==> src/rtl/lsf_engine_scheduler.sv <==
// Spreads HEG ROIs and their MDT hits over N_ENG Legendre segment-finder engines,
// then merges the engine results round-robin onto a single SF->PTCALC stream.
module lsf_engine_scheduler #(
    parameter int N_ENG   = 2,
    parameter int ROI_W   = 32,
    parameter int HIT_W   = 32,
    parameter int OUT_W   = 32,
    parameter int TIMEOUT = 1024
) (
    input  logic                    clock,
    input  logic                    resetbar,
    input  logic [ROI_W-1:0]        roi,
    input  logic                    roi_we,
    input  logic [HIT_W-1:0]        mdt_hit,
    input  logic                    mdt_hit_we,
    input  logic                    i_eof,
    output logic [ROI_W-1:0]        eng_roi,
    output logic [N_ENG-1:0]        eng_roi_we,
    output logic [HIT_W-1:0]        eng_hit,
    output logic [N_ENG-1:0]        eng_hit_we,
    output logic [N_ENG-1:0]        eng_eof,
    input  logic [N_ENG*OUT_W-1:0]  eng_out,
    input  logic [N_ENG-1:0]        eng_out_vld,
    output logic [OUT_W-1:0]        lsf_output,
    output logic                    lsf_output_vld,
    output logic [N_ENG-1:0]        eng_busy,
    output logic [15:0]             roi_drop_cnt,
    output logic [15:0]             err_cnt
);

    localparam int IDX_W = $clog2(N_ENG);
    localparam int TMR_W = $clog2(TIMEOUT + 1);

    localparam logic [1:0] ST_IDLE  = 2'd0;
    localparam logic [1:0] ST_ROUTE = 2'd1;
    localparam logic [1:0] ST_DROP  = 2'd2;

    logic [1:0]       state, nxt_state;
    logic [IDX_W-1:0] sel, nxt_sel;
    logic [IDX_W-1:0] rr_ptr, nxt_rr;
    logic [IDX_W-1:0] arb_ptr;
    logic [TMR_W-1:0] tmr [N_ENG];
    logic [N_ENG-1:0] hold_vld;
    logic [OUT_W-1:0] hold_data [N_ENG];

    logic [N_ENG-1:0] roi_we_n, hit_we_n, eof_n;
    logic             fwd_hit, load_roi, proto_err, drop_inc;
    logic             free_found, grant_found;
    logic [IDX_W-1:0] free_idx, grant_idx;
    logic [N_ENG-1:0] gnt, timeout, overflow;
    logic [3:0]       err_inc;
    logic [16:0]      err_sum;

    function automatic logic [IDX_W-1:0] next_idx(input logic [IDX_W-1:0] x);
        return (x == IDX_W'(N_ENG - 1)) ? '0 : x + 1'b1;
    endfunction

    // Returns {found, index} of the first set request at or after start, wrapping.
    function automatic logic [IDX_W:0] rr_pick(input logic [N_ENG-1:0] req,
                                               input logic [IDX_W-1:0] start);
        logic [IDX_W-1:0] idx;
        logic [IDX_W-1:0] pick;
        logic             found;
        idx   = start;
        pick  = start;
        found = 1'b0;
        for (int i = 0; i < N_ENG; i++) begin
            if (!found && req[idx]) begin
                found = 1'b1;
                pick  = idx;
            end
            idx = next_idx(idx);
        end
        return {found, pick};
    endfunction

    assign {free_found, free_idx}   = rr_pick(~eng_busy, rr_ptr);
    assign {grant_found, grant_idx} = rr_pick(hold_vld, arb_ptr);

    // NOTE: every variable assigned in an always_comb gets a default first so no latch is inferred.
    always_comb begin
        nxt_state = state;
        nxt_sel   = sel;
        nxt_rr    = rr_ptr;
        roi_we_n  = '0;
        hit_we_n  = '0;
        eof_n     = '0;
        fwd_hit   = 1'b0;
        load_roi  = 1'b0;
        proto_err = 1'b0;
        drop_inc  = 1'b0;

        case (state)
            ST_IDLE: begin
                if (!roi_we && (mdt_hit_we || i_eof))
                    proto_err = 1'b1;
            end
            ST_ROUTE: begin
                if (roi_we) begin
                    // A new ROI without a closing eof implicitly terminates the open one.
                    eof_n[sel] = 1'b1;
                    proto_err  = 1'b1;
                end else begin
                    if (mdt_hit_we) begin
                        hit_we_n[sel] = 1'b1;
                        fwd_hit       = 1'b1;
                    end
                    if (i_eof) begin
                        eof_n[sel] = 1'b1;
                        nxt_state  = ST_IDLE;
                    end
                end
            end
            ST_DROP: begin
                if (roi_we)
                    proto_err = 1'b1;
                else if (i_eof)
                    nxt_state = ST_IDLE;
            end
            default: nxt_state = ST_IDLE;
        endcase

        // Same-cycle hit and eof belong to the incoming ROI.
        if (roi_we) begin
            if (free_found) begin
                roi_we_n[free_idx] = 1'b1;
                load_roi           = 1'b1;
                nxt_sel            = free_idx;
                nxt_rr             = next_idx(free_idx);
                if (mdt_hit_we) begin
                    hit_we_n[free_idx] = 1'b1;
                    fwd_hit            = 1'b1;
                end
                if (i_eof) begin
                    eof_n[free_idx] = 1'b1;
                    nxt_state       = ST_IDLE;
                end else begin
                    nxt_state = ST_ROUTE;
                end
            end else begin
                drop_inc  = 1'b1;
                nxt_state = i_eof ? ST_IDLE : ST_DROP;
            end
        end
    end

    always_comb begin
        gnt = '0;
        if (grant_found)
            gnt[grant_idx] = 1'b1;
        err_inc = {3'b000, proto_err};
        for (int k = 0; k < N_ENG; k++) begin
            timeout[k]  = eng_busy[k] && !eng_out_vld[k] && (tmr[k] == TMR_W'(TIMEOUT - 1));
            overflow[k] = eng_out_vld[k] && hold_vld[k] && !gnt[k];
            err_inc     = err_inc + {3'b000, timeout[k]} + {3'b000, overflow[k]};
        end
        err_sum = {1'b0, err_cnt} + {13'd0, err_inc};
    end

    // NOTE: sequential state is written with non-blocking assignments only.
    always_ff @(posedge clock) begin
        if (!resetbar) begin
            state          <= ST_IDLE;
            sel            <= '0;
            rr_ptr         <= '0;
            arb_ptr        <= '0;
            eng_roi        <= '0;
            eng_roi_we     <= '0;
            eng_hit        <= '0;
            eng_hit_we     <= '0;
            eng_eof        <= '0;
            eng_busy       <= '0;
            hold_vld       <= '0;
            lsf_output     <= '0;
            lsf_output_vld <= 1'b0;
            roi_drop_cnt   <= '0;
            err_cnt        <= '0;
            for (int k = 0; k < N_ENG; k++)
                tmr[k] <= '0;
        end else begin
            state      <= nxt_state;
            sel        <= nxt_sel;
            rr_ptr     <= nxt_rr;
            eng_roi_we <= roi_we_n;
            eng_hit_we <= hit_we_n;
            eng_eof    <= eof_n;
            if (load_roi)
                eng_roi <= roi;
            if (fwd_hit)
                eng_hit <= mdt_hit;

            for (int k = 0; k < N_ENG; k++) begin
                if (roi_we_n[k]) begin
                    eng_busy[k] <= 1'b1;
                    tmr[k]      <= '0;
                end else if (eng_busy[k]) begin
                    if (eng_out_vld[k] || timeout[k])
                        eng_busy[k] <= 1'b0;
                    else
                        tmr[k] <= tmr[k] + 1'b1;
                end

                if (eng_out_vld[k] && !overflow[k])
                    hold_vld[k] <= 1'b1;
                else if (gnt[k])
                    hold_vld[k] <= 1'b0;
            end

            lsf_output_vld <= grant_found;
            if (grant_found) begin
                lsf_output <= hold_data[grant_idx];
                arb_ptr    <= next_idx(grant_idx);
            end

            if (drop_inc && roi_drop_cnt != 16'hFFFF)
                roi_drop_cnt <= roi_drop_cnt + 16'd1;
            err_cnt <= err_sum[16] ? 16'hFFFF : err_sum[15:0];
        end
    end

    // NOTE: hold payloads are not reset; hold_vld alone decides whether they are ever read.
    always_ff @(posedge clock) begin
        for (int k = 0; k < N_ENG; k++)
            if (eng_out_vld[k] && !overflow[k])
                hold_data[k] <= eng_out[k*OUT_W +: OUT_W];
    end

endmodule
==> config.mk <==
export PLATFORM = asap7
export DESIGN_NAME = lsf_engine_scheduler
export DESIGN_NICKNAME = d
export VERILOG_FILES = /design/src/rtl/lsf_engine_scheduler.sv
export SDC_FILE = /design/constraint.sdc
export NUM_CORES = 1
export LEC_CHECK = 0
export BUFFER_PORTS_ARGS = -buffer_cell BUFx2_ASAP7_75t_R
export CORE_ASPECT_RATIO = 1.4
export CORE_MARGIN = 2
export CORE_UTILIZATION = 56
export CORNER = WC
export CTS_BUF_LIST = BUFx2_ASAP7_75t_R BUFx4_ASAP7_75t_R BUFx8_ASAP7_75t_R
export CTS_CLUSTER_DIAMETER = 40
export CTS_CLUSTER_SIZE = 25
export DETAILED_ROUTE_END_ITERATION = 10
export HOLD_SLACK_MARGIN = 8.0
export MAX_ROUTING_LAYER = M5
export PLACE_DENSITY = 0.8
export SYNTH_ARGS = -nofsm -noshare
export SYNTH_HDL_FRONTEND = slang
export SYNTH_SLANG_ARGS = --single-unit
==> constraint.sdc <==
# times in ps, capacitances in fF
create_clock -name clock -period 2400 [get_ports clock]
set_input_delay 240 -clock clock [delete_from_list [all_inputs] [get_ports clock]]
set_output_delay 240 -clock clock [all_outputs]
set_load 5 [all_outputs]
==> qor.csv, run 1 <==
metric,value,unit
outcome,"complete, no violations",
"top cells by area, synth","DFFHQNx1, AO21x1, BUFx2, OA211x2, INVx1",
Crit. End Element,flop,
Final Setup Violations,0,
IO buf count,271,
Worst path most repeated cell,FAx1,
Post-Syn Area per Cell,0.1279,um^2
Total Die Area,409.8,um^2
GPL Wtd Cong,0.6143,
max-cap violation count,0,
Antenna Cells,0,
grt total ovfl,0,
CTS clock-pin slew for the worst setup and hold paths,40,ps
post-synthesis simple-gate area fraction,18.11,%
Reg2Reg Depth,16,
Adder-Cell Fraction of Synth Area,0.7738,%
H-tree levels,1,
share of layout cells above drive strength 1,37.72,%
GRT Total Usage,11.63,%
Sw Pwr,0.00005035,W
synth unique cells,39,
combinational share of power,21.0,%
Final Critical Period,1184,ps
Critical Path AT,1292,ps
Die Width,17.69,um
Synth Warn #,1,
CTS tree,done,
dpl ws,1154,ps
root buffer cell,BUFx4,
r2r endpoint,err_cnt[11],
flop2flop setup slack,1216,ps
final non-filler cell total,1447,
min-delay worst type,flop to flop,
"commonest non-fill, non-tap cells in the layout","BUFx2, DFFHQNx1, INVx1",
worst setup margin,1216,ps
DR WL/cell,2.178,um
xor-xnor portion of the synthesized cell area,1.855,%
fin. max-slew vios,0,
Core Region,257.2,um^2
clock network power share,22.3,%
number of global-route vias before repair,9308,
setup TNS,0,ps
f_max,844.8,MHz
Routed Antenna Nets,0,
CP peak stage delay,149,ps
CP endpoint,err_cnt[11],
ys async rst share,0,%
drt first pass iters,4,
CTS Buf Count,13,
sequential fraction of the synthesis area,45.63,%
area grow syn2layout,11.48,%
sw frac,28.00,%
setup bufs post-CTS,0,
Synthesized Nets,1287,
critical path class,flop to flop,
worst-skew pair later-pin latency,127,ps
main flop type after synthesis,DFFHQNx1,
cts hold-fix bufs,0,
Startpoint Class,flop,
Pleak,1991,nW
Least-Margin Pin Slew,245.1,ps
chip height,23.17,um
slowest cell on the critical path,FAx1,
largest family of logic cells by synthesized area,compound AO/OA/AOI/OAI gates,
sequential power share,56.7,%
post-route clock period utilization,49.32,%
post-synthesis instance total,1149,
Pint,0.0001275,W
PostCTS Resize Cnt,0,
largest net degree at the start of global routing,81,
CTS Sinks,230,
total wire length,3152,um
Worst R2R Start,tmr[1][0],
Peak supply drop,420.1,uV
dpl cells,1433,
RSZ-0062 raised after global routing,no,
dominant cell type by area after synthesis,DFFHQNx1,
vias per cell,6.823,
Post-layout nets,1446,
Worst Clk Skew,11.09,ps
via count,9873,
Ports,272,
Initial Util,57.14,%
power per cell area,1097,nW/um^2
CP Data Required Time,2508,ps
Compound-Gate Fraction of Synth Area,21.42,%
CP cell instances,OR4x1 -> OR4x1 -> OR3x1 -> NOR2x1 -> AND3x1 -> FAx1 -> FAx1 -> AND5x2 -> NAND2x1 -> FAx1 -> INVx1 -> MAJx2 -> OR4x2 -> NOR3x1 -> OR5x1 -> OA211x2,
hpwl dp,2400,um
Slew HR,23.39,%
DR DRC count,0,
first-pass GRT wire length,4847,um
Critical path origin,tmr[1][0],
Fin. Hold Viols,0,
top-area cell type share of the netlist area,45.63,%
Max Fanout on Critical Path,14,
Starting DRT DRC Count,219,
Syn Std Cell Area,147.0,um^2
num rows,70,
CTS Buffer Depth,3,
"commonest non-fill, non-tap cell in the layout",BUFx2,
"flops & latches, synth",230,
==> routing by layer <==
metal | routed length [um] | share of wire (%) | global-route usage (%) | vias up
M7 | 0 | 0 | - | -
M6 | 0 | 0 | - | 0
M5 | 192 | 6.1 | 3.335 | 0
M4 | 423 | 13 | 5.197 | 152
M3 | 1399 | 44 | 17.18 | 606
M2 | 1137 | 36 | 18.18 | 5102
M1 | - | - | - | 4013
==> cells by family (layout without fill, tap and decap cells) <==
logic type                 count (synthesis)  after routing
adders and majority gates                  7              7
DFF                                      230            230
AOI/OAI and AO/OA                        293            293
xor gates and xnor gates                  17             17
and+or+nand+nor                          290            290
buffers and inverters                    312            470
==> worst max-delay path: cells and delay by family (launching register included) <==
family	cells	cell delay, ps
simple gates	10	641
fa+ha+maj	4	350
flops	1	100
compound gates	1	40
buf+inv	1	29
==> sequential cells by signal, indices dropped and copies added, names as in the netlist, 16 cells and up <==
name,count
eng_hit,32
eng_roi,32
err_cnt,16
hold_data,64
lsf_output,32
roi_drop_cnt,16
tmr,22
==> power by group through the flow <==
stage / combinational (W) / clock (W) / sequential [W]
5_1_grt: 0.0000394 / 0.0000432 / 0.000102
3_5_place_dp: 0.0000378 / 0 / 0.000105
6_report: 0.0000377 / 0.0000402 / 0.000102
2_1_floorplan: 0.0000309 / 0 / 0.000105
3_3_place_gp: 0.0000375 / 0 / 0.000105
4_1_cts: 0.0000379 / 0.0000409 / 0.000102
==> synthesized netlist by cell type, types with 2 or more instances <==
library cell  number
AND4x2             3
OR4x1             12
AND5x1             2
OAI22x1           32
BUFx2            128
OR3x1             54
DFFHQNx1         230
OR2x2             13
AND3x1            24
OR4x2              5
AO32x1             9
AOI21x1            4
AO221x1            2
INVx1            175
OA21x2            25
OAI21x1           17
BUFx6f             2
NAND2x1           42
MAJx2              4
NOR3x1             5
FAx1               3
NOR2x2             2
XNOR2x2           17
BUFx3              5
OA211x2           76
NOR2x1            76
AO21x1           124
AND2x2            47
==> worst min path at each step <==
stage,depth (start not counted),to,from
after floorplan,1,lsf_output[0],lsf_output[0]
after global placement,1,lsf_output[30],lsf_output[30]
after detailed placement,1,lsf_output[22],lsf_output[22]
after CTS,1,lsf_output[22],lsf_output[22]
after global routing,1,lsf_output[28],lsf_output[28]
final,1,lsf_output[22],lsf_output[22]
==> area by class of cell <==
cell class / count / area (um^2)
Fill cell: 1318 / 93.36
Timing Repair Buffer: 280 / 20.51
Clock inverter: 1 / 0.4374
Tap cell: 140 / 4.082
Sequential cell: 230 / 67.07
Inverter: 176 / 7.713
Clock buffer: 13 / 2.056
Multi-Input combinational cell: 607 / 61.97
==> per-stage QoR <==
stage | util [%] | hold WS (ps) | power, W | cell area [um^2]
after CTS | 63.70 | 77.20 | 0.0001809 | 163.8
after detailed placement | 62.73 | 77.24 | 0.0001432 | 161.3
after global placement | 62.73 | 76.33 | 0.0001429 | 161.3
after floorplan | - | 74.67 | 0.0001358 | 147.0
final | 63.70 | 76.71 | 0.0001798 | 163.8
after global routing | 63.70 | 78.53 | 0.0001849 | 163.8
(Power assumes the default switching activity.)
==> run 2, diff against run 1 <==
- clock period: 2400 -> 1130 ps (I/O delays scaled with it)
==> run 2 against run 1 <==
  * Clock skew grew 0.28 ps
  * Sequential cell count is the same
  * Hold slack lost 51 ps
  * Non-clock buffer count grew 69
  * Sequential power grew 110%
  * Final cell count grew 4.8%
  * Utilization grew 2.0 points
  * Sequential share of layout area shrank 1.2 points
  * Largest cell class unchanged
  * Via count grew 3.7%
==> qor.csv, run 2 (same netlist as run 1, synthesis figures left out) <==
metric,value,unit,change
wire length on M3,1475,um,+5.4%
Hold Path Origin,eng_out_vld[0],,
Reg2Reg Depth,16,,unchanged
num rows,70,,unchanged
CP Data Required Time,1239,ps,-1269 ps
first-pass GRT wire length,4859,um,+0.25%
Routed Antenna Nets,0,,unchanged
number of global-route vias before repair,9488,,+1.9%
Die Width,17.69,um,unchanged
Max Fanout on Critical Path,8,,-6
post-route clock period utilization,95.20,%,+46 points
root buffer cell,BUFx4,,
Worst R2R Start,tmr[1][1],,
Ports,272,,unchanged
Peak supply drop,864.3,uV,+110%
"commonest non-fill, non-tap cells in the layout","BUFx2, DFFHQNx1, INVx1",,
Routed M4 length,460,um,+8.7%
area grow syn2layout,14.89,%,
Startpoint Class,flop,,
CTS clock-pin slew for the worst setup and hold paths,39,ps,about the same
DR WL/cell,2.152,um,-1.2%
fin. max-slew vios,0,,unchanged
Fin. Hold Viols,0,,unchanged
drt first pass iters,4,,unchanged
chip height,23.17,um,unchanged
Antenna Cells,0,,unchanged
Worst Hold Path EP,hold_vld[0],,
share of layout cells above drive strength 1,40.84,%,+3.1 points
number of flip-flops in the largest register,64,,unchanged
Critical Path AT,1185,ps,-106 ps
IO buf count,271,,unchanged
flop2flop setup slack,54,ps,-1162 ps
r2r endpoint,err_cnt[2],,
Worst Clk Skew,11.37,ps,+0.2826 ps
largest net degree at the start of global routing,65,,-20%
RSZ-0062 raised after global routing,no,,
Largest Register,hold_data,,
Core Region,257.2,um^2,unchanged
f_max,929.6,MHz,+10%
CTS Buf Count,13,,unchanged
GRT Total Usage,11.64,%,+0.012 points
Least-Margin Pin Slew,273.0,ps,+27.82 ps
Final Cell Area,168.9,um^2,+3.1%
critical path class,flop to flop,,
CTS Buffer Depth,3,,unchanged
Slew HR,14.70,%,-8.7 points
"commonest non-fill, non-tap cell in the layout",BUFx2,,
grt total ovfl,0,,unchanged
via count,10240,,+3.7%
max-cap violation count,0,,unchanged
vias per cell,6.754,,-1.0%
setup TNS,0,ps,unchanged
DR DRC count,0,,unchanged
outcome,"complete, no violations",,
H-tree levels,1,,unchanged
Crit. End Element,flop,,
Total Die Area,409.8,um^2,unchanged
GPL Wtd Cong,0.6178,,+0.57%
GRT M2 Usage,18.10,%,-0.084 points
worst-skew pair later-pin latency,128,ps,about the same
Pleak,2059,nW,+3.4%
min-delay worst type,input port to flop,,
power per cell area,2270,nW/um^2,+110%
Final Setup Violations,0,,unchanged
M3 global-route usage,17.20,%,+0.022 points
M4 usage,5.085,%,-0.11 points
Pwr Total,0.0003832,W,+110%
CTS tree,done,,
Initial Util,57.14,%,unchanged
CTS Sinks,230,,unchanged
Post-layout nets,1515,,+4.8%
DRT M2 WL,1128,um,-0.79%
total wire length,3263,um,+3.5%
Starting DRT DRC Count,312,,+42%
hpwl dp,2414,um,+0.62%
Placed Area,161.5,um^2,+0.13%
most used routing layer,M2,,
Final Critical Period,1076,ps,-107.9 ps
Worst Hold Depth,3,,+2
==> run 2: cell types whose count changed in the layout (fill, tap and decap cells not counted) <==
cell   before  now
BUFx2     275  345
BUFx3       4    3
==> run 2: worst max-delay path by stage <==
| stage | from | to | slack, ps | depth (start not counted) |
|---|---|---|---|---|
| floorplan | tmr[1][3] | err_cnt[11] | 52 | 17 |
| global placement | tmr[1][3] | err_cnt[0] | 36 | 16 |
| detailed placement | tmr[1][1] | err_cnt[2] | 17 | 16 |
| CTS | tmr[1][3] | err_cnt[2] | 13 | 16 |
| global route | tmr[1][3] | err_cnt[14] | 20 | 16 |
| finish | tmr[1][1] | err_cnt[2] | 54 | 16 |
==> run 2: layer usage <==
layer / vias up / part of all wire (%)
M1: 4151 / -
M2: 5254 / 35
M3: 681 / 45
M4: 153 / 14
M5: 0 / 6.1
M6: 0 / 0
M7: - / 0
==> run 2: timing repair <==
item                                   in CTS  in global routing
setup buffers                               0                  1
gates resized for setup                     0                  0
endpoints found under the hold margin       9                 57
hold buffers                                8                 57
setup endpoints to repair                   0                 11
==> run 2: critical path, cell delays in order, from the launching register on <==
cell	delay [ps]
DFFHQNx1	98
OR4x1	67
OR4x1	66
OR3x1	60
NOR2x1	19
AND3x1	44
FAx1	99
FAx1	108
AND5x2	86
NAND2x1	24
FAx1	47
INVx1	29
MAJx2	54
OR4x2	91
NOR3x1	58
BUFx2	61
OA21x2	39
==> run 2: cell type report <==
| cell class | count | area, um^2 |
|---|---|---|
| fillers | 1283 | 88.34 |
| flip-flops and latches | 230 | 67.07 |
| multi-input cells | 607 | 61.97 |
| repair buffers | 349 | 25.53 |
| inverters | 176 | 7.713 |
| well taps | 140 | 4.082 |
| clock buffers | 13 | 2.056 |
| clock inverters | 1 | 0.4374 |
==> run 2: power by group <==
part           internal, W  leakage [nW]  switching (W)   total, W
Sequential        0.000206           643     0.00000916   0.000216
Combinational    0.0000380          1370      0.0000427  0.0000820
Clock            0.0000290          43.6      0.0000564  0.0000854
==> run 2: stage by stage <==
stage | hold slack, ps | utilization, % | setup slack (ps) | instances
3_5_place_dp | 77.01 | 62.81 | 16.98 | 1436
2_1_floorplan | 74.67 | - | 52.49 | 1149
5_1_grt | 17.56 | 65.65 | 19.94 | 1516
3_3_place_gp | 76.17 | 62.81 | 35.97 | 1436
4_1_cts | 8.111 | 64.01 | 13.38 | 1458
6_report | 25.62 | 65.65 | 54.27 | 1516
==> run 3, diff against run 2 <==
- clock period: 1130 -> 1210 ps (I/O delays scaled with it)
==> run 3 against run 2 <==
  * Routed wire length fell by 2.9%
  * Critical endpoint is now err_cnt[11]
  * Setup slack improved by 8.5 ps
  * Critical path type unchanged
  * Utilization down 1.9 points
==> qor.csv, run 3 (same netlist as run 1, synthesis figures left out) <==
metric,value,unit,change
GPL Wtd Cong,0.6185,,+0.11%
setup TNS,0,ps,unchanged
CTS Buf Count,13,,unchanged
Startpoint Class,flop,,
CP endpoint,err_cnt[11],,
grt total ovfl,0,,unchanged
sw frac,28.17,%,-0.076 points
flop2flop setup slack,63,ps,+8 ps
Largest Register,hold_data,,
Fin. Hold Viols,0,,unchanged
vias per cell,6.892,,+2.0%
share of layout cells above drive strength 1,37.80,%,-3.0 points
number of flip-flops in the largest register,64,,unchanged
first-pass GRT wire length,4854,um,-0.10%
min-delay worst type,input port to flop,,
Max Fanout on Critical Path,14,,+6
Initial Util,57.14,%,unchanged
number of global-route vias before repair,9442,,-0.48%
Routed M4 length,437,um,-5.0%
Routed Antenna Nets,0,,unchanged
Die Width,17.69,um,unchanged
drt first pass iters,4,,unchanged
post-route clock period utilization,94.81,%,-0.38 points
Worst Hold Depth,2,,-1
chip height,23.17,um,unchanged
CTS Sinks,230,,unchanged
Sw Pwr,0.00009991,W,-7.7%
CP Data Required Time,1318,ps,+79 ps
Final Critical Period,1147,ps,+71.53 ps
DRT M2 WL,1123,um,-0.44%
CTS clock-pin slew for the worst setup and hold paths,39,ps,about the same
CTS tree,done,,
RSZ-0062 raised after global routing,no,,
fin. max-slew vios,0,,unchanged
cts hold-fix bufs,0,,-8
f_max,871.6,MHz,-6.2%
Final Setup Violations,0,,unchanged
Total Die Area,409.8,um^2,unchanged
power per cell area,2163,nW/um^2,-4.7%
largest net degree at the start of global routing,65,,unchanged
Placed Area,161.4,um^2,-0.12%
wire length on M3,1417,um,-3.9%
# fillers,1378,,+7.4%
sequential power share,56.8,%,+0.5 points
GRT Total Usage,11.63,%,-0.013 points
clock network power share,22.5,%,+0.2 points
area grow syn2layout,11.58,%,
Ports,272,,unchanged
Antenna Cells,0,,unchanged
Starting DRT DRC Count,289,,-7.4%
combinational share of power,20.7,%,-0.7 points
"commonest non-fill, non-tap cell in the layout",BUFx2,,
Final Cell Area,164.0,um^2,-2.9%
worst-skew pair later-pin latency,127,ps,about the same
IO buf count,271,,unchanged
via count,9973,,-2.6%
num rows,70,,unchanged
H-tree levels,1,,unchanged
Peak supply drop,764.8,uV,-12%
max-cap violation count,0,,unchanged
Critical path origin,tmr[1][1],,
hpwl dp,2425,um,+0.44%
critical path class,flop to flop,,
Core Region,257.2,um^2,unchanged
top sig layer,M5,,
root buffer cell,BUFx4,,
CTS Buffer Depth,3,,unchanged
Worst R2R Start,tmr[1][1],,
Worst Clk Skew,9.716,ps,-1.655 ps
Crit. End Element,flop,,
DR DRC count,0,,unchanged
r2r endpoint,err_cnt[11],,
Pleak,1992,nW,-3.3%
total wire length,3169,um,-2.9%
Reg2Reg Depth,16,,unchanged
"commonest non-fill, non-tap cells in the layout","BUFx2, DFFHQNx1, INVx1",,
Post-layout nets,1446,,-4.6%
Slew HR,24.84,%,+10 points
Pint,0.0002528,W,-7.4%
Critical Path AT,1255,ps,+70 ps
DR WL/cell,2.190,um,+1.8%
outcome,"complete, no violations",,
Least-Margin Pin Slew,240.5,ps,-32.44 ps
## run 3: changes by cell type in the layout (fill, tap and decap cells not counted)
cell / previous run / this run
BUFx2: 345 / 274
NOR3x1: 5 / 4
BUFx3: 3 / 5
NOR3x2: 0 / 1
## run 3: layout make-up
type | instances | area [um^2] | area share [%]
Clock inverter | 1 | 0.4374 | 0.2667
Tap cell | 140 | 4.082 | 2.490
Inverter | 176 | 7.713 | 4.703
Sequential cell | 230 | 67.07 | 40.90
Timing Repair Buffer | 280 | 20.53 | 12.52
Clock buffer | 13 | 2.056 | 1.254
Multi-Input combinational cell | 607 | 62.10 | 37.87
## run 3: routing by layer
layer  global-route usage [%]  vias to the layer above
M1                          -                     4013
M2                      17.93                     5205
M3                      17.34                      604
M4                      5.328                      151
M5                      3.267                        0
M6                          -                        0
M7                          -                        -
## run 3: worst max-delay path, stage by stage, from the launching register on
cell and delay (ps):
DFFHQNx1 99, OR4x1 84, OR4x1 83, OR3x1 64
NOR2x1 19, AND3x1 44, FAx1 104, FAx1 147
AND5x2 86, NAND2x1 24, FAx1 46, INVx1 29
MAJx2 54, OR4x2 95, NOR3x2 55, OR5x1 52
OA211x2 39
## run 3: worst min path at each step
stage | from | end
global placement | lsf_output[30] | lsf_output[30]
detailed placement | lsf_output[21] | lsf_output[21]
CTS | eng_out[61] | hold_data[1][29]
finish | eng_out[55] | hold_data[1][23]
floorplan | lsf_output[0] | lsf_output[0]
global route | eng_out[60] | hold_data[1][28]
## run 3: power by group through the flow
stage | logic [W] | clock network, W | registers (W)
2_1_floorplan | 0.0000602 | 0 | 0.000208
3_3_place_gp | 0.0000732 | 0 | 0.000208
3_5_place_dp | 0.0000738 | 0 | 0.000209
4_1_cts | 0.0000741 | 0.0000811 | 0.000202
5_1_grt | 0.0000769 | 0.0000858 | 0.000202
6_report | 0.0000735 | 0.0000797 | 0.000202
## run 3: timing repair
action / 4_1_cts / 5_1_grt
setup buffers: 0 / 0
endpoints found under the setup margin: 0 / 4
gates resized for setup: 0 / 1
## run 3: through the flow
| stage | power [W] | setup slack [ps] | hold WS [ps] | utilization, % | cells |
|---|---|---|---|---|---|
| after floorplan | 0.0002677 | 132.5 | 74.67 | - | 1149 |
| after global placement | 0.0002815 | 54.07 | 76.37 | 62.74 | 1433 |
| after detailed placement | 0.0002823 | 32.00 | 76.78 | 62.74 | 1433 |
| after CTS | 0.0003568 | 27.39 | 15.32 | 63.71 | 1447 |
| after global routing | 0.0003649 | 15.42 | 8.386 | 63.76 | 1447 |
| final | 0.0003547 | 62.74 | 18.80 | 63.76 | 1447 |
